--- src/rtl/mips_pkg.sv ---
// Shared definitions for the MIPS fetch stage: reset/halt addresses, fetch FSM states, byte swap.
package mips_pkg;

   localparam int unsigned XLEN = 32;

   // Default PC after reset and the jump target that halts the CPU
   localparam logic [XLEN-1:0] DEF_RESET_VECTOR = 32'hBFC0_0000;
   localparam logic [XLEN-1:0] DEF_HALT_ADDR    = 32'h0000_0000;

   // Clears the byte-offset bits of a word address
   localparam logic [XLEN-1:0] WORD_MASK = 32'hFFFF_FFFC;

   typedef enum logic [1:0] {
      FETCH  = 2'd0,
      HOLD   = 2'd1,
      HALTED = 2'd2
   } fetch_state_t;

   // Reverse byte order: little-endian bus word -> big-endian instruction word
   function automatic logic [XLEN-1:0] bswap32(input logic [XLEN-1:0] w);
      return {w[7:0], w[15:8], w[23:16], w[31:24]};
   endfunction

endpackage

--- src/rtl/mips_fetch.sv ---
// Instruction fetch stage: one Avalon-MM read at a time, hands each word to decode,
// applies taken branches/jumps after the delay slot, and halts on a jump to HALT_ADDR.
module mips_fetch
   import mips_pkg::*;
#(
   parameter logic [XLEN-1:0] RESET_VECTOR = DEF_RESET_VECTOR,
   parameter logic [XLEN-1:0] HALT_ADDR    = DEF_HALT_ADDR,
   parameter bit              BYTE_SWAP    = 1'b1
) (
   input  logic            clk,
   input  logic            reset,
   output logic            active,
   output logic [XLEN-1:0] address,
   output logic            read,
   input  logic            waitrequest,
   input  logic [XLEN-1:0] readdata,
   output logic [XLEN-1:0] instr,
   output logic [XLEN-1:0] instr_pc,
   output logic            instr_valid,
   input  logic            instr_ready,
   input  logic            redirect_valid,
   input  logic [XLEN-1:0] redirect_target
);

   fetch_state_t    state_q;
   logic [XLEN-1:0] pc_q;
   logic [XLEN-1:0] tgt_q;
   logic            pending_q;
   logic [XLEN-1:0] instr_q;
   logic [XLEN-1:0] instr_pc_q;
   logic            instr_valid_q;
   logic            active_q;

   logic [XLEN-1:0] pc_inc_d;
   logic [XLEN-1:0] fetch_word_d;
   logic [XLEN-1:0] redirect_aligned_d;
   logic            consume_d;
   logic            halt_hit_d;

   // Datapath helpers: sequential PC, bus word in instruction byte order, aligned redirect
   always_comb begin
      pc_inc_d           = pc_q + XLEN'(4);
      fetch_word_d       = BYTE_SWAP ? bswap32(readdata) : readdata;
      redirect_aligned_d = redirect_target & WORD_MASK;
      consume_d          = instr_valid_q && instr_ready;
      halt_hit_d         = (tgt_q == (HALT_ADDR & WORD_MASK));
   end

   // Fetch FSM with PC, delay-slot redirect bookkeeping and the instruction holding register
   always_ff @(posedge clk) begin
      if (reset) begin
         state_q       <= FETCH;
         pc_q          <= RESET_VECTOR & WORD_MASK;
         tgt_q         <= '0;
         pending_q     <= 1'b0;
         instr_q       <= '0;
         instr_pc_q    <= '0;
         instr_valid_q <= 1'b0;
         active_q      <= 1'b0;
      end else begin
         case (state_q)
            FETCH: begin
               // active_q is still low on the first edge after reset, so no read is in flight yet
               active_q <= 1'b1;
               if (active_q && !waitrequest) begin
                  instr_q       <= fetch_word_d;
                  instr_pc_q    <= pc_q;
                  instr_valid_q <= 1'b1;
                  state_q       <= HOLD;
               end
            end
            HOLD: begin
               if (consume_d) begin
                  instr_valid_q <= 1'b0;
                  if (pending_q) begin
                     // Delay slot retired: redirect now; a jump sitting in the delay slot is dropped
                     pending_q <= 1'b0;
                     if (halt_hit_d) begin
                        state_q  <= HALTED;
                        active_q <= 1'b0;
                     end else begin
                        pc_q    <= tgt_q;
                        state_q <= FETCH;
                     end
                  end else if (redirect_valid) begin
                     tgt_q     <= redirect_aligned_d;
                     pending_q <= 1'b1;
                     pc_q      <= pc_inc_d;
                     state_q   <= FETCH;
                  end else begin
                     pc_q    <= pc_inc_d;
                     state_q <= FETCH;
                  end
               end
            end
            HALTED: begin
               active_q      <= 1'b0;
               instr_valid_q <= 1'b0;
            end
            default: begin
               state_q       <= HALTED;
               active_q      <= 1'b0;
               instr_valid_q <= 1'b0;
            end
         endcase
      end
   end

   // Bus strobe/address and CPU status decoded from the registered state
   always_comb begin
      read        = 1'b0;
      address     = pc_q & WORD_MASK;
      active      = active_q;
      instr       = instr_q;
      instr_pc    = instr_pc_q;
      instr_valid = instr_valid_q;
      if (active_q && (state_q == FETCH)) begin
         read = 1'b1;
      end
   end

endmodule
--- config.mk ---
export PLATFORM = asap7
export DESIGN_NAME = mips_fetch
export DESIGN_NICKNAME = d
export VERILOG_FILES = /design/src/rtl/mips_pkg.sv /design/src/rtl/mips_fetch.sv
export SDC_FILE = /design/constraint.sdc
export NUM_CORES = 1
export LEC_CHECK = 0
export ABC_CLOCK_PERIOD_IN_PS = 310
export BUFFER_PORTS_ARGS = -buffer_cell BUFx2_ASAP7_75t_R
export CAP_MARGIN = 30
export CORE_MARGIN = 2
export CORE_UTILIZATION = 55
export CORNER = TC
export CTS_CLUSTER_SIZE = 10
export DETAILED_ROUTE_END_ITERATION = 10
export GPL_ROUTABILITY_DRIVEN = 0
export GPL_TIMING_DRIVEN = 0
export HOLD_SLACK_MARGIN = 10.0
export PLACE_DENSITY = 0.82
export SETUP_SLACK_MARGIN = 2.0
export SLEW_MARGIN = 20
export SYNTH_ARGS = -nofsm -noshare
export SYNTH_HDL_FRONTEND = slang
export SYNTH_SLANG_ARGS = --single-unit
export TNS_END_PERCENT = 1
--- constraint.sdc ---
# times in ps, capacitances in fF
create_clock -name clk -period 310 [get_ports clk]
set_input_delay 15.5 -clock clk [delete_from_list [all_inputs] [get_ports clk]]
set_output_delay 15.5 -clock clk [all_outputs]
set_load 3 [all_outputs]
==> results of run 1 <==
## worst paths after layout
path,startpoint,endpoint,slack [ps],cells after the start
worst max-delay path,tgt_q[14],pc_q[17],6,6
worst min-delay path,readdata[26],instr[2],13,5
worst max register to register,tgt_q[14],pc_q[17],6,6
worst min register to register,instr[23],instr[23],76,2
## power groups by stage
stage / clock [mW] / combinational [mW] / sequential, mW
3_5_place_dp: 0 / 0.251 / 0.585
4_1_cts: 0.585 / 0.286 / 0.571
6_report: 0.586 / 0.295 / 0.570
3_3_place_gp: 0 / 0.250 / 0.584
2_1_floorplan: 0 / 0.180 / 0.580
5_1_grt: 0.603 / 0.307 / 0.572
## sequential cells by signal, summed over array words and instances (netlist names)
signal / count
active: 1
instr: 32
instr_pc: 30
instr_valid: 1
pc_q: 30
pending_q: 1
state_q: 2
tgt_q: 30
## repair_timing
| item | in CTS | in global routing |
|---|---|---|
| endpoints found under the setup margin | 27 | 56 |
| resized for setup | 5 | 7 |
| pin swaps | 1 | 1 |
| setup buffers | 0 | 14 |
| cloned | 0 | 0 |
| endpoints found under the hold margin | 66 | 13 |
| hold buffers | 160 | 13 |
## routing by layer
metal | track usage [%] | routed length (µm)
M7 | 0 | 0
M2 | 24.33 | 1003
M5 | 3.076 | 100
M6 | 0 | 0
M4 | 4.738 | 358
M3 | 22.40 | 1414
## per-stage QoR
stage	hold slack [ps]	cells	utilization [%]
6_report	13.20	1259	76.59
3_5_place_dp	51.33	1040	64.74
4_1_cts	10.00	1232	75.23
5_1_grt	10.12	1259	76.59
2_1_floorplan	34.90	784	-
3_3_place_gp	51.13	1040	64.74
## cell usage in the layout, fill, tap and decap left out, drive strengths merged
cell	n
AOI211	1
AND5	6
BUF	449
AOI21	1
TIELO	4
INV	119
AOI221	2
NOR2	43
AND4	25
OR5	12
DFFHQN	127
AO32	2
AO222	5
AND2	12
AO31	1
AOI22	1
OA21	16
AND3	22
OR3	74
NAND2	63
NOR3	4
OA211	107
AO21	17
OR4	27
OR2	9
OAI21	2
AO221	11
OA22	1
## final cells by class
cell class                      instances  share of cell area, %
Tie cell                                4                 0.1349
Sequential cell                       127                  28.56
Timing Repair Buffer                  347                  19.66
Tap cell                               96                  2.158
Buffer                                 73                  4.361
Clock buffer                           29                  4.406
Clock inverter                          3                 0.2136
Multi-Input combinational cell        464                  36.57
Inverter                              116                  3.934
## worst min-delay path: cells and delay by family
kind                   cells  cell delay, ps
AO/OA/AOI/OAI              1              22
buffers and inverters      3              45
AND/OR/NAND/NOR            1              13
## kinds of logic (layout without fill, tap and decap cells)
| group | after synthesis | after routing | share of synthesized area, % |
|---|---|---|---|
| AOI/OAI and AO/OA | 167 | 167 | 20.82 |
| buffers and inverters | 189 | 568 | 11.18 |
| DFF | 127 | 127 | 38.96 |
| other | 1 | 4 | 0.04602 |
| and+or+nand+nor | 297 | 297 | 28.99 |
==> reports/metrics.yaml, run 1 <==
run_status:
  status: "finished clean"
global_route:
  grt.total_usage_pct: 11.22
  grt_max_degree: 17
  grt_pass1_wl_um: 4324
  overflow: 0
  grt_pass1_vias: 8101
placement:
  postPlaceCellArea_um2: 109.6
  portBuffers: 160
  place_ws_ps: -11.72
  dp_hpwl_um: 1921
setup_path:
  cp_slowest_stage_delay_ps: 67
  crit_chain: "NAND2x1, OR5x1, OR4x2, AND2x2, BUFx2, AO222x2"
  cp.arrival_ps: 380
  crit_required_ps: 386
  cp_slowest_cell: "DFFHQNx1"
  critPathKind: "flop to flop"
  crit_fanout: 10
  crit_buf_inv: 1
  startpoint_type: "flop"
  crit_path_end_kind: "flop"
  crit_family: "simple AND/OR/NAND/NOR gates"
logic_synthesis:
  synth_top_cell_area_share_pct: 38.96
  yosys-top-cells-area: "DFFHQNx1 39%, OA211x2 13%, OR3x1 6.8%, NAND2x1 5.8%, INVx1 5.3%"
  ys_warn_count: 1
  seq_area_frac_synth_pct: 38.96
  yosysUniqueCellTypes: 32
  syn_avg_cell_area_um2: 0.1217
  yosysTopAreaCell: "DFFHQNx1"
  ys_seq_elements: 127
  synth_common_cells: "127 x DFFHQNx1, 116 x INVx1, 107 x OA211x2"
  synthFlopType: "DFFHQNx1"
  syn_area_um2: 95.05
  synth.most_common_cell: "DFFHQNx1"
  async_flop_share_pct: 0
  synth_cells: 781
power:
  clkPwrFrac_pct: 40.4
  p_leak_nw: 127.2
  finalPower_mw: 1.452
  swShare_pct: 26.24
  p_int_mw: 1.071
  p_switching_mw: 0.3809
  ir_drop_mv: 5.344
  power_frac_comb_pct: 20.3
  seqPwrFrac_pct: 39.3
  power_density_nw_per_um2: 11190
floorplan:
  rows: 48
  die_h_um: 17.15
  io_pins: 168
  fp.dieArea_um2: 294.0
  start_util_pct: 56.12
  die_width_um: 17.15
  core_area_um2: 169.4
cells_and_area:
  final_area_um2: 129.7
  drive_above_1_share_pct: 52.45
  seq_area_um2: 37.05
  multi_input_area_um2: 47.44
  fin_nets: 1219
  num_antenna_cells: 0
  n_fill_cell: 784
  syn2layout_area_growth_pct: 36.48
routing:
  drc: 0
  wl_per_cell_um: 2.284
  first_pass_iters: 5
  drtIter0Drc: 252
  vias: 9148
  vias_per_cell: 7.266
  ant_nets: 0
  wirelength_um: 2876
timing:
  tightest_slew_ps: 64.58
  fmax_ghz: 3.288
  rsz0062_at_grt: "true"
  setup_viol: 0
  slew_violations: 0
  final_hold_viol_count: 0
  fin_crit_sh_pct: 98.11
  relSlewSlack_pct: 79.82
  tns_ps: 0
  fin_ws_ps: 5.858
  period_needed_ps: 304.1
  skew_ps: 5.508
clocking:
  clkTransAtPathRegs_ps: 15
  clk_latency_ps: 84
  clockRootBuffer: "BUFx4"
  cts_max_level: 4
  cts_buffers: 17
  clkSinkCount: 127
  cts.path.max_buffers: 2
  cts_tree: "built"
worst_hold_path:
  hp-class: "primary input to flop"
flow_run:
  max_cap_violations: 0
No activity file was read; power rests on OpenSTA's default activity.
==> run 2, diff against run 1 <==
--- a/config.mk
+++ b/config.mk
@@ -5,7 +5,7 @@
 export SDC_FILE = /design/constraint.sdc
 export NUM_CORES = 1
 export LEC_CHECK = 0
-export ABC_CLOCK_PERIOD_IN_PS = 310
+export ABC_CLOCK_PERIOD_IN_PS = 290
 export BUFFER_PORTS_ARGS = -buffer_cell BUFx2_ASAP7_75t_R
 export CAP_MARGIN = 30
 export CORE_MARGIN = 2
@@ -14,7 +14,6 @@
 export CTS_CLUSTER_SIZE = 10
 export DETAILED_ROUTE_END_ITERATION = 10
 export GPL_ROUTABILITY_DRIVEN = 0
-export GPL_TIMING_DRIVEN = 0
 export HOLD_SLACK_MARGIN = 10.0
 export PLACE_DENSITY = 0.82
 export SETUP_SLACK_MARGIN = 2.0
==> constraint.sdc (replaced) <==
# times in ps, capacitances in fF
create_clock -name clk -period 290 [get_ports clk]
set_input_delay 14.5 -clock clk [delete_from_list [all_inputs] [get_ports clk]]
set_output_delay 14.5 -clock clk [all_outputs]
set_load 3 [all_outputs]
==> run 2 against run 1 <==
Clock skew is 0.080 ps higher. Hold slack better by 0.15 ps. Flip-flop and latch count stayed put. Wire length is 4.8% lower. Clock power hardly changed. Largest cell class unchanged.
==> reports/metrics.yaml, run 2 (synthesis results as in run 1) <==
run_status:
  status: "finished clean"
routing:
  wirelength_um: 2739  # -4.8%
  first_pass_iters: 4  # -1
  vias_per_cell: 7.216  # -0.69%
  drc: 0  # unchanged
  wl_per_cell_um: 2.167  # -5.1%
  vias: 9121  # -0.30%
  ant_nets: 0  # unchanged
  drtIter0Drc: 327  # +30%
timing:
  setup_viol: 0  # unchanged
  period_needed_ps: 289.7  # -14.40 ps
  final_hold_viol_count: 0  # unchanged
  tns_ps: 0  # unchanged
  slew_violations: 0  # unchanged
  rsz0062_at_grt: "true"
  tightest_slew_ps: 120.4  # +55.78 ps
  fin_crit_sh_pct: 99.91  # +1.8 points
  skew_ps: 5.588  # +0.07998 ps
  relSlewSlack_pct: 62.39  # -17 points
  fmax_ghz: 3.451  # +5.0%
clocking:
  clockRootBuffer: "BUFx4"
  cts.path.max_buffers: 2  # unchanged
  clk_latency_ps: 84  # about the same
  clkSinkCount: 127  # unchanged
  cts_max_level: 4  # unchanged
  cts_tree: "built"
  clkTransAtPathRegs_ps: 15  # about the same
  cts_buffers: 17  # unchanged
placement:
  postPlaceCellArea_um2: 110.8  # +1.0%
  portBuffers: 161  # +0.63%
  dp_hpwl_um: 1756  # -8.6%
cells_and_area:
  fin_nets: 1224  # +0.41%
  multi_input_area_um2: 47.47  # about the same
  syn2layout_area_growth_pct: 37.63
  largest_reg_flops: 32  # unchanged
  drive_above_1_share_pct: 52.91  # +0.46 points
  num_antenna_cells: 0  # unchanged
  final_area_um2: 130.8  # +0.84%
  n_fill_cell: 743  # -5.2%
  final_common_cell: "BUFx2"
  final_cell_mix: "352 x BUFx2, 126 x DFFHQNx1, 114 x INVx1"
  seq_area_um2: 37.05  # unchanged
power:
  p_leak_nw: 133.8  # +5.2%
  ir_drop_mv: 5.338  # -0.11%
  power_density_nw_per_um2: 11540  # +3.2%
setup_path:
  crit_required_ps: 360  # -25 ps
  crit_family: "simple AND/OR/NAND/NOR gates"
  cp.arrival_ps: 360  # -20 ps
  startpoint_type: "flop"
  crit_buf_inv: 3  # +2
  cp_slowest_stage_delay_ps: 53  # -14 ps
  crit_path_end_kind: "flop"
  cp_slowest_cell: "DFFHQNx1"
  crit_fanout: 13  # +3
  crit_chain: "BUFx3, OR4x1, OR3x2, BUFx10, NAND2x1, OA211x2, BUFx2"
  critPathKind: "flop to flop"
floorplan:
  die_width_um: 17.15  # unchanged
  die_h_um: 17.15  # unchanged
  io_pins: 168  # unchanged
  rows: 48  # unchanged
  start_util_pct: 56.12  # unchanged
  core_area_um2: 169.4  # unchanged
  fp.dieArea_um2: 294.0  # unchanged
flow_run:
  max_cap_violations: 0  # unchanged
global_route:
  grt_pass1_wl_um: 4196  # -3.0%
  grt_pass1_vias: 8275  # +2.1%
  grt_max_degree: 60  # +43
  overflow: 0  # unchanged
  grt.total_usage_pct: 10.72  # -0.50 points
worst_hold_path:
  hp-class: "primary input to flop"
[run 2: through the flow]
stage / worst slack [ps] / std cells / hold WS (ps) / power (mW) / utilization (%)
final: 0.2578 / 1264 / 13.35 / 1.510 / 77.24
after floorplan: 1.658 / 784 / 33.90 / 0.8125 / -
after global routing: -4.790 / 1264 / 9.553 / 1.544 / 77.24
after CTS: 0.2330 / 1245 / 10.01 / 1.503 / 76.27
after detailed placement: -0.9802 / 1037 / 50.35 / 0.9011 / 65.41
after global placement: 2.198 / 1037 / 50.18 / 0.8988 / 65.41
[run 2: power breakdown]
| part | internal [mW] | switching (mW) |
|---|---|---|
| Combinational | 0.164 | 0.163 |
| Sequential | 0.578 | 0.0225 |
| Clock | 0.354 | 0.229 |
[run 2: worst min-delay path, stage by stage]
cell and delay (ps):
BUFx2 13, BUFx2 16, BUFx2 16, OR3x1 13, OA211x2 22
[run 2: path summary, 6_finish.rpt]
check	startpoint	to	slack, ps	cells past startpoint
worst max-delay path	state_q[0]	tgt_q[15]	0.3	7
worst min-delay path	readdata[2]	instr[26]	13	5
worst max register to register	state_q[0]	tgt_q[15]	0.3	7
worst min register to register	pc_q[11]	pc_q[11]	65	1
[run 2: area by class of cell]
class | count | area share, %
Multi-Input combinational cell | 464 | 36.29
Sequential cell | 127 | 28.32
Timing Repair Buffer | 425 | 24.97
Inverter | 116 | 3.912
Clock buffer | 23 | 3.622
Tap cell | 96 | 2.140
Clock inverter | 9 | 0.6130
Tie cell | 4 | 0.1337
[run 2: timing repair]
| action | 4_1_cts | 5_1_grt |
|---|---|---|
| hold buffers | 174 | 16 |
| hold endpoints to repair | 96 | 16 |
| endpoints found under the setup margin | 9 | 28 |
| setup buffers | 2 | 1 |
| pin swaps | 0 | 2 |
| gates resized for setup | 0 | 8 |
| gates cloned | 0 | 2 |
[run 2: per-layer routing]
layer | vias to the layer above | wire [µm] | track usage (%)
M7 | - | 0 | 0
M6 | 0 | 0 | 0
M5 | 0 | 104 | 2.847
M4 | 143 | 318 | 3.495
M3 | 720 | 1396 | 22.79
M2 | 4769 | 918 | 22.59
M1 | 3489 | - | -
